### config.mk
export PLATFORM = ihp-sg13g2
export DESIGN_NAME = if_id_regs_flat
export DESIGN_NICKNAME = d
export VERILOG_FILES = /design/src/rtl/if_id_regs_if.sv /design/src/rtl/if_id_regs.sv /design/src/flat_wrapper.sv
export SDC_FILE = /design/constraint.sdc
export NUM_CORES = 1
export LEC_CHECK = 0
export BUFFER_PORTS_ARGS = -buffer_cell sg13g2_buf_2
export CORE_MARGIN = 17
export CORE_UTILIZATION = 46
export CTS_CLUSTER_DIAMETER = 40
export CTS_CLUSTER_SIZE = 6
export DETAILED_ROUTE_END_ITERATION = 10
export HOLD_SLACK_MARGIN = 0.05
export PLACE_DENSITY = 0.78
export SLEW_MARGIN = 20
export SYNTH_ARGS = -nofsm -noshare
export SYNTH_HDL_FRONTEND = slang
export SYNTH_SLANG_ARGS = --single-unit
### constraint.sdc
create_clock -name clock -period 1.3 [get_ports clock]
set_input_delay 0.13 -clock clock [delete_from_list [all_inputs] [get_ports clock]]
set_output_delay 0.13 -clock clock [all_outputs]
set_load 0.1 [all_outputs]
### src/rtl/if_id_regs_if.sv
// Signal bundle between the fetch/decode stages and the IF/ID boundary registers.
// The master side is the surrounding pipeline; the slave side is if_id_regs.
interface if_id_regs_if #(
    parameter int CNT_W = 32
);
    logic [31:0]      npc;
    logic [31:0]      pc4;
    logic [31:0]      inst;
    logic [1:0]       pcsource;
    logic             wpcir;
    logic [31:0]      pc;
    logic [31:0]      dpc4;
    logic [31:0]      dinst;
    logic             dvalid;
    logic [CNT_W-1:0] inst_cnt;
    logic [CNT_W-1:0] stall_cnt;
    logic [CNT_W-1:0] flush_cnt;

    modport master (
        output npc, pc4, inst, pcsource, wpcir,
        input  pc, dpc4, dinst, dvalid, inst_cnt, stall_cnt, flush_cnt
    );

    modport slave (
        input  npc, pc4, inst, pcsource, wpcir,
        output pc, dpc4, dinst, dvalid, inst_cnt, stall_cnt, flush_cnt
    );
endinterface

### src/rtl/if_id_regs.sv
// PC register and IF/ID pipeline register with load-use stall, optional
// wrong-path squash on redirect, and saturating performance counters.
module if_id_regs #(
    parameter logic [31:0] RESET_PC   = 32'h0000_0000,
    parameter bit          DELAY_SLOT = 1'b1,
    parameter int          CNT_W      = 32
) (
    input  logic         clock,
    input  logic         reset,
    if_id_regs_if.slave  bus
);
    logic [31:0]      pc_q;
    logic [31:0]      dpc4_q;
    logic [31:0]      dinst_q;
    logic             dvalid_q;
    logic [CNT_W-1:0] inst_cnt_q;
    logic [CNT_W-1:0] stall_cnt_q;
    logic [CNT_W-1:0] flush_cnt_q;
    logic             squash;

    // With delay slots the fetched instruction after a redirect is architecturally live.
    assign squash = (bus.pcsource != 2'b00) && !DELAY_SLOT;

    always_ff @(posedge clock) begin
        if (reset) begin
            pc_q        <= RESET_PC;
            dpc4_q      <= 32'h0;
            dinst_q     <= 32'h0;
            dvalid_q    <= 1'b0;
            inst_cnt_q  <= '0;
            stall_cnt_q <= '0;
            flush_cnt_q <= '0;
        end else if (!bus.wpcir) begin
            // The redirect decision is invalid while stalled, so pcsource is ignored here.
            if (stall_cnt_q != '1)
                stall_cnt_q <= stall_cnt_q + 1'b1;
        end else if (squash) begin
            pc_q     <= bus.npc;
            dpc4_q   <= bus.pc4;
            dinst_q  <= 32'h0;
            dvalid_q <= 1'b0;
            if (flush_cnt_q != '1)
                flush_cnt_q <= flush_cnt_q + 1'b1;
        end else begin
            pc_q     <= bus.npc;
            dpc4_q   <= bus.pc4;
            dinst_q  <= bus.inst;
            dvalid_q <= 1'b1;
            if (inst_cnt_q != '1)
                inst_cnt_q <= inst_cnt_q + 1'b1;
        end
    end

    assign bus.pc        = pc_q;
    assign bus.dpc4      = dpc4_q;
    assign bus.dinst     = dinst_q;
    assign bus.dvalid    = dvalid_q;
    assign bus.inst_cnt  = inst_cnt_q;
    assign bus.stall_cnt = stall_cnt_q;
    assign bus.flush_cnt = flush_cnt_q;
endmodule
### src/flat_wrapper.sv
// flat-port wrapper written by rule: the top's interface ports become plain ports
module if_id_regs_flat 
#(
    parameter logic [31:0] RESET_PC   = 32'h0000_0000,
    parameter bit          DELAY_SLOT = 1'b1,
    parameter int          CNT_W      = 32
)
  (clock, reset, bus_npc, bus_pc4, bus_inst, bus_pcsource, bus_wpcir, bus_pc, bus_dpc4, bus_dinst, bus_dvalid, bus_inst_cnt, bus_stall_cnt, bus_flush_cnt);
  if_id_regs_if #(.CNT_W(CNT_W)) bus_i ();
  input  logic clock;
  input  logic reset;
  input wire logic [$bits(bus_i.npc)-1:0] bus_npc;
  input wire logic [$bits(bus_i.pc4)-1:0] bus_pc4;
  input wire logic [$bits(bus_i.inst)-1:0] bus_inst;
  input wire logic [$bits(bus_i.pcsource)-1:0] bus_pcsource;
  input wire logic [$bits(bus_i.wpcir)-1:0] bus_wpcir;
  output wire logic [$bits(bus_i.pc)-1:0] bus_pc;
  output wire logic [$bits(bus_i.dpc4)-1:0] bus_dpc4;
  output wire logic [$bits(bus_i.dinst)-1:0] bus_dinst;
  output wire logic [$bits(bus_i.dvalid)-1:0] bus_dvalid;
  output wire logic [$bits(bus_i.inst_cnt)-1:0] bus_inst_cnt;
  output wire logic [$bits(bus_i.stall_cnt)-1:0] bus_stall_cnt;
  output wire logic [$bits(bus_i.flush_cnt)-1:0] bus_flush_cnt;
  assign bus_i.npc = bus_npc;
  assign bus_i.pc4 = bus_pc4;
  assign bus_i.inst = bus_inst;
  assign bus_i.pcsource = bus_pcsource;
  assign bus_i.wpcir = bus_wpcir;
  assign bus_pc = bus_i.pc;
  assign bus_dpc4 = bus_i.dpc4;
  assign bus_dinst = bus_i.dinst;
  assign bus_dvalid = bus_i.dvalid;
  assign bus_inst_cnt = bus_i.inst_cnt;
  assign bus_stall_cnt = bus_i.stall_cnt;
  assign bus_flush_cnt = bus_i.flush_cnt;
  if_id_regs #(.RESET_PC(RESET_PC), .DELAY_SLOT(DELAY_SLOT), .CNT_W(CNT_W)) u_core (.clock(clock), .reset(reset), .bus(bus_i));
endmodule
==> impl_summary.txt, run 1 <==
----------------------------------------------------
[Worst setup path]
  Worst setup path class ... reg2reg
  Worst path arrival time ... 1610 ps
  Largest fanout of any net on the critical path ... 4
  Endpoint class of the critical path ... register
  R2R depth ... 7
  Cell Chain, Critical Path ... and4_1, buf_1, and4_1, nand2_1, buf_1, nor3_1, mux2_1
  Slowest library cell on the worst path ... sg13g2_and4_1
  Startpoint type of the worst setup path ... register
  Setup slack on the worst flop-to-flop path ... -60 ps
  Startpoint of the most critical register-to-register path ... u_core.bus.stall_cnt[7]
  Slowest stage delay, CP ... ~190 ps
  CP Data Required Time ... approximately 1600 ps
  Reg-to-reg endpoint ... u_core.bus.stall_cnt[13]

[Clock tree]
  Inserted Clock Buffers ... 49
  Maximum level of the CTS H-tree ... 5
  Clock Path Buffers ... 3
  CTS root buffer ... sg13g2_buf_8
  Clock slew at reported path FFs ... approximately 30 ps
  CTS tree ... built
  TritonCTS sink count ... 161
  Clock latency on the worst-skew pair ... between 300 and 400 ps

[Logic synthesis]
  Netlist area before placement ... about 14000 um2
  Sequential element share of the synthesized area ... between 50% and 60%
  Average cell area after synthesis ... between 15 and 20 um2
  Cell with the most instances after synthesis ... sg13g2_nand2_1
  Fraction of post-synthesis cell area in the top cell type by area ... a little under three fifths
  Number of distinct standard cells referenced by the synthesized netlist ... 30
  Synth Warn # ... 1
  Synth top area cells ... sg13g2_dfrbpq_1, sg13g2_nand2_1, sg13g2_a21oi_1, sg13g2_buf_1, sg13g2_nor2_1
  Xor/xnor share of the synthesized area ... 1.24%
  Basic-gate share of the synthesized area counting and, or, nand and nor cells ... ~25%
  Synthesized flop and latch total ... 161
  Post-synth top area cell ... sg13g2_dfrbpq_1
  Post-synthesis instance total ... between 800 and 900
  Portion of netlist area occupied by mux cells ... 2.07%
  Commonest cells in the netlist ... sg13g2_nand2_1, sg13g2_dfrbpq_1, sg13g2_a21oi_1
  Combinational family with the most area after synthesis ... simple AND/OR/NAND/NOR gates
  Top flip-flop cell by instance count after synthesis ... sg13g2_dfrbpq_1
  Synthesized-area fraction occupied by ao, oa, aoi and oai cells ... between 10% and 20%

[Timing]
  Portion of the clock cycle consumed by the worst path in the final layout ... 104%
  Min setup slack post-route ... -58.1 ps
  Worst-case clock skew ... 7.98 ps
  RSZ-0062 raised after global routing ... true
  Final Critical Period ... about 1400 ps
  Final hold violations ... 0
  Total count of max-transition violations in the final report ... 0
  Top achievable clock speed ... around 0.74 GHz
  Pins over their fanout limit ... 1
  Setup_tns ... -475 ps
  Setup violators final ... 17
  Slew at the pin closest to its max-slew limit ... between 200 and 250 ps
  Relative max-transition margin ... roughly 90%

[Placement]
  RePlAce Congestion ... 0.572
  Placed inst area ... 18300 um2
  Worst slack at placement ... -17.9 ps
  Detail Placement HPWL ... approximately 27000 um
  Port-buffer cells ... approximately 260

[Power and ir drop]
  Power per cell area ... approximately 630 nW/um2
  Net switching share of the total power ... slightly above 20%
  Pleak ... around 670 nW
  Sequential share of power ... roughly half
  Maximum vdd ir drop ... about 13000 uV
  Cell-internal power ... 11.0 mW
  Combinational group share of total power ... between 10 and 15%
  Net switching component of the power ... ~2.9 mW
  Final Power ... roughly 14 mW
  Clock power share ... between 30 and 40%

[Global routing]
  Number of global-route vias before repair ... about 8000
  Pin count of the biggest net entering global routing ... 17
  Total Routing Usage GR ... 11.5%
  Aggregate global routing overflow ... 0
  Metal3 layer usage reported by global route ... ~16%
  Initial antenna violation count ... 0
  First-pass GRT wire length ... between 50000 and 60000 um
  GRT Metal4 Usage ... 0.358%
  Busiest metal layer after global routing ... Metal2
  Grt Metal2 use ... 31.6%

[Run status]
  Result of the run ... complete, but fails checks
  Failing checks ... fanout limit, setup timing

[Route]
  Ratio of routed vias to standard cells ... approximately 5.3
  WL Metal2 ... ~22000 um
  Metal4 WL post-DR ... 1540 um
  Post-DRT Antenna Nets ... 0
  Drc violations ... 0
  Iteration count of the initial detailed-routing pass ... 5
  Post-detailed-routing wire length ... between 30000 and 40000 um
  Initial DRC Count ... around 400
  Metal3 routed WL ... 15000 um
  Vias ... around 8200
  Average detailed-routed wire length per instance ... 25.3 um

[Final layout]
  Antenna Cells ... 0
  Number of nets at the end of the flow ... 1634
  Filler instances ... ~1200
  Share of cells above drive strength 1 ... ~28%
  Growth of design area from synthesis to finish ... 56.6%
  Final cell utilization of the core ... 74.2%
  Final non-filler cell area ... around 22000 um2

[Hold path]
  Worst hold-check path type ... in2reg
  Worst Hold Path Cells ... 3
  End point of the worst hold path ... u_core.bus.stall_cnt[22]
  Worst hold start ... reset

[Die]
  Horizontal die dimension ... roughly 210 um
  Total Die Area ... 43600 um2
  Core region area ... 29600 um2
  Top-level I/O count ... between 200 and 300
  Chip Height ... 209 um
  Starting density of the core ... approximately 47%
  Placement row count ... 45
  Tapcell Cnt ... 0

[Flow run]
  # Max-Cap Violations ... 0

----------------------------------------------------
-- power by group through the flow --
stage | Sequential [mW] | Combinational, mW | Clock [mW]
CTS | 6.96 | 1.51 | 5.39
global route | 6.97 | 1.63 | 5.65
detailed placement | 7.01 | 1.32 | 0
global placement | 7.01 | 1.31 | 0
finish | 6.97 | 1.55 | 5.37
floorplan | 7.56 | 0.443 | 0
-- metrics by stage --
stage	hold slack [ps]	instances
2_1_floorplan	236	1048
3_3_place_gp	288	1350
3_5_place_dp	294	1350
4_1_cts	76.2	1508
5_1_grt	97.3	1537
6_report	101	1537
-- worst max-delay path by stage --
stage / slack, ps / from / cells past startpoint / end
CTS: -30 / u_core.bus.stall_cnt[7] / 8 / u_core.bus.stall_cnt[4]
detailed placement: -20 / u_core.bus.stall_cnt[10] / 8 / u_core.bus.stall_cnt[9]
global placement: 10 / u_core.bus.stall_cnt[10] / 8 / u_core.bus.stall_cnt[0]
floorplan: -270 / u_core.bus.stall_cnt[0] / 7 / u_core.bus.stall_cnt[18]
global route: -120 / u_core.bus.stall_cnt[9] / 8 / u_core.bus.stall_cnt[8]
finish: -60 / u_core.bus.stall_cnt[7] / 7 / u_core.bus.stall_cnt[13]
-- cell families after synthesis --
logic type	Yosys count
muxes	16
DFF	161
and+or+nand+nor	401
AOI/OAI and AO/OA	156
xor gates and xnor gates	12
buffers and inverters	109
other	2
-- per-layer routing --
| metal | part of all wire [%] | vias up |
|---|---|---|
| Metal5 | 0 | - |
| Metal4 | 4.0 | 0 |
| Metal3 | 39 | 240 |
| Metal2 | 57 | 3812 |
| Metal1 | - | 4145 |
-- sequential cells by signal (all words and copies together), names as in the netlist --
name                  count
u_core.bus.dinst         32
u_core.bus.dpc4          32
u_core.bus.dvalid         1
u_core.bus.inst_cnt      32
u_core.bus.pc            32
u_core.bus.stall_cnt     32
-- final cells by class --
cell class,instances,area (um2),share of cell area (%)
clock buffer,54,1540,7.01
clock inverter,1,5.44,0.0248
inverter,17,98.0,0.446
multi-input combinational,585,5510,25.1
sequential,161,8000,36.4
tie,193,1400,6.37
timing repair buffer,526,5430,24.7
-- cells in the final DEF (no fill, tap or decap), types with 4 or more instances in the layout --
cell | netlist | routed
sg13g2_buf_2 | 7 | 277
sg13g2_nand2_1 | 210 | 209
sg13g2_tiehi | 1 | 161
sg13g2_buf_1 | 84 | 140
sg13g2_a21oi_1 | 128 | 126
sg13g2_dfrbpq_1 | 161 | 99
sg13g2_dlygate4sd3_1 | 0 | 97
sg13g2_dfrbpq_2 | 0 | 62
sg13g2_buf_8 | 1 | 45
sg13g2_nor2_1 | 42 | 41
sg13g2_tielo | 1 | 32
sg13g2_o21ai_1 | 26 | 26
sg13g2_nand4_1 | 23 | 23
sg13g2_or3_1 | 20 | 20
sg13g2_nor2b_1 | 20 | 20
sg13g2_inv_1 | 16 | 17
sg13g2_nand3_1 | 16 | 16
sg13g2_mux2_1 | 16 | 16
sg13g2_buf_16 | 0 | 16
sg13g2_and2_1 | 14 | 14
sg13g2_nor4_2 | 4 | 12
sg13g2_and4_1 | 10 | 10
sg13g2_nor3_1 | 17 | 9
sg13g2_nor3_2 | 0 | 8
sg13g2_xor2_1 | 8 | 8
sg13g2_and3_1 | 7 | 5
sg13g2_buf_4 | 0 | 5
sg13g2_or2_1 | 4 | 4
sg13g2_xnor2_1 | 4 | 4
-- repair_timing --
item                       in CTS  in global routing
setup buffers                   6                 29
setup endpoints to repair      13                 56
pin swaps                       9                 25
hold buffers                   97                  0
hold endpoints to repair       96                  0
resized for setup              12                 29
-- worst max-delay path: cells and delay by family (launching register included) --
| family | cells | cell delay (ps) |
|---|---|---|
| simple gates | 4 | 640 |
| flops | 1 | 180 |
| mux | 1 | 190 |
| buf+inv | 2 | 230 |
Note: power is estimated with default switching activity, not from simulation.
==> run 2: changes to the inputs <==
Settings changed: CELL_PAD_IN_SITES_DETAIL_PLACEMENT from default to 1, CELL_PAD_IN_SITES_GLOBAL_PLACEMENT from default to 2, CORE_UTILIZATION 46 to 29, PLACE_DENSITY 0.78 to default, PLACE_DENSITY_LB_ADDON from default to 0.1.
==> impl_summary.txt, run 2 (synthesized netlist as in run 1, its figures left out) <==
----------------------------------------------------
[Timing]
  Setup violators final ... 8 (-9)
  Final Critical Period ... 1330 ps (-26.1 ps)
  Top achievable clock speed ... 0.751 GHz (+2.0%)
  Slew at the pin closest to its max-slew limit ... 242 ps (+1.56 ps)
  Final hold violations ... 0 (unchanged)
  RSZ-0062 raised after global routing ... true
  Relative max-transition margin ... 90.3% (about the same)
  Total count of max-transition violations in the final report ... 0 (unchanged)
  Worst-case clock skew ... 3.38 ps (-4.60 ps)
  Portion of the clock cycle consumed by the worst path in the final layout ... 102% (-2.0 points)
  Pins over their fanout limit ... 1 (unchanged)
  Min setup slack post-route ... -32.0 ps (+26.1 ps)
  Worst hold slack ... 86.9 ps (-14.5 ps)
  Setup_tns ... -147 ps (+328 ps)

[Global routing]
  Pin count of the biggest net entering global routing ... 17 (unchanged)
  First-pass GRT wire length ... 59500 um (+4.6%)
  Initial antenna violation count ... 0 (unchanged)
  Aggregate global routing overflow ... 0 (unchanged)
  Total Routing Usage GR ... 7.98% (-3.5 points)
  Number of global-route vias before repair ... 8510 (+4.0%)

[Worst setup path]
  Worst setup path class ... reg2reg
  Last element of the critical path ... u_core.bus.stall_cnt[6]
  Largest fanout of any net on the critical path ... 7 (+3)
  CP Data Required Time ... 1550 ps (about the same)
  Endpoint class of the critical path ... register
  Startpoint type of the worst setup path ... register
  Reg-to-reg endpoint ... u_core.bus.stall_cnt[6]
  Startpoint of the most critical register-to-register path ... u_core.bus.stall_cnt[10]
  Worst path arrival time ... 1580 ps (-30 ps)
  R2R depth ... 9 (+2)
  Setup slack on the worst flop-to-flop path ... -30 ps (+30 ps)
  Startpoint of the most critical setup path ... u_core.bus.stall_cnt[10]

[Die]
  Total Die Area ... 64500 um2 (+48%)
  Top-level I/O count ... 294 (unchanged)
  Starting density of the core ... 29.7% (-18 points)
  Tapcell Cnt ... 0 (unchanged)
  Core region area ... 47300 um2 (+59%)
  Chip Height ... 254 um (+22%)
  Placement row count ... 57 (+27%)
  Horizontal die dimension ... 254 um (+22%)

[Final layout]
  Final non-filler cell area ... 22100 um2 (+0.58%)
  Most common library cell in the layout ignoring fill and taps ... sg13g2_buf_2
  Leading cell types in the layout, fill and taps excluded ... sg13g2_buf_2, sg13g2_nand2_1, sg13g2_tiehi
  Growth of design area from synthesis to finish ... 57.5%
  Final cell count without fillers ... 1557 (+1.3%)
  Antenna Cells ... 0 (unchanged)
  Final cell utilization of the core ... 46.8% (-27 points)
  Number of nets at the end of the flow ... 1656 (+1.3%)
  Share of cells above drive strength 1 ... 27.7% (-0.49 points)

[Hold path]
  Worst Hold Path Cells ... 3 (unchanged)
  Worst hold-check path type ... in2reg
  Worst hold start ... reset

[Power and ir drop]
  Final Power ... 13.9 mW (about the same)
  Maximum vdd ir drop ... 13300 uV (+4.1%)
  Pleak ... 1580 nW (+140%)
  Power per cell area ... 628 nW/um2 (-0.54%)

[Run status]
  Result of the run ... complete, but fails checks
  Failing checks ... fanout limit, setup timing

[Placement]
  RePlAce Congestion ... 0.541 (-5.3%)
  Detail Placement HPWL ... 30400 um (+15%)
  Port-buffer cells ... 259 (unchanged)
  Placed inst area ... 18500 um2 (+0.62%)
  Placed cell count ... 1362 (+0.89%)
  Worst slack at placement ... -36.2 ps (-18.2 ps)

[Clock tree]
  TritonCTS sink count ... 161 (unchanged)
  Inserted Clock Buffers ... 49 (unchanged)
  CTS tree ... built
  Clock latency on the worst-skew pair ... 370 ps (about the same)
  Clock slew at reported path FFs ... 30 ps (about the same)
  Maximum level of the CTS H-tree ... 5 (unchanged)
  Clock Path Buffers ... 3 (unchanged)
  CTS root buffer ... sg13g2_buf_8

[Flow run]
  # Max-Cap Violations ... 0 (unchanged)

[Route]
  Ratio of routed vias to standard cells ... 4.90 (-8.1%)
  Drc violations ... 0 (unchanged)
  Vias ... 7631 (-6.9%)
  Initial DRC Count ... 297 (-26%)
  Iteration count of the initial detailed-routing pass ... 4 (-1)
  Post-detailed-routing wire length ... 39700 um (+2.2%)
  Post-DRT Antenna Nets ... 0 (unchanged)
  Average detailed-routed wire length per instance ... 25.5 um (+0.91%)

----------------------------------------------------
## run 2: cell types whose count changed in the layout (fill, tap and decap cells not counted), moves of 2 or more
cell           previous run  this run
sg13g2_nor2_1            41        39
sg13g2_nor3_1             9        12
sg13g2_buf_4              5         7
sg13g2_nor2_2             1         3
sg13g2_buf_8             45        41
sg13g2_buf_1            140       160
sg13g2_nor3_2             8         5
## run 2: layout make-up
type                       count  area, um2
fill                        3318      25200
sequential                   161       8000
timing repair buffer         548       5590
multi-input combinational    585       5490
clock buffer                  52       1530
tie                          193       1400
inverter                      17       98.0
clock inverter                 1       5.44
## run 2: critical path, stage by stage (launching register included)
cell,delay (ps)
sg13g2_dfrbpq_2,180
sg13g2_and4_1,180
sg13g2_buf_2,100
sg13g2_nand4_1,120
sg13g2_buf_1,120
sg13g2_nor4_2,130
sg13g2_buf_8,140
sg13g2_buf_1,80
sg13g2_nor3_2,40
sg13g2_mux2_1,130
## run 2: where the power goes
| part | internal, mW | switching, mW | total [mW] |
|---|---|---|---|
| combinational | 0.419 | 1.12 | 1.53 |
| clock | 3.68 | 1.72 | 5.40 |
| sequential | 6.91 | 0.0508 | 6.96 |
| total | 11.0 | 2.89 | 13.9 |
## run 2: timing repair
item / in CTS / in global routing
gates resized for setup: 6 / 26
pin swaps: 3 / 42
endpoints found under the setup margin: 12 / 50
endpoints found under the hold margin: 96 / 0
hold buffers: 98 / 0
gates cloned: 0 / 0
setup buffers: 6 / 39
## run 2: worst min-delay path by stage
stage                                           to  slack (ps)
after floorplan                  u_core.bus.pc[31]         240
after global placement           u_core.bus.dvalid         290
after detailed placement         u_core.bus.pc[31]         290
after CTS                 u_core.bus.stall_cnt[25]          60
after global routing      u_core.bus.stall_cnt[31]          70
final                     u_core.bus.stall_cnt[23]          90
## run 2: routing by layer
metal	track usage [%]	routed length, um	share of wire, %
Metal2	20.0	22000	55
Metal3	12.7	17300	44
Metal4	0	430	1.1
Metal5	0	0	0
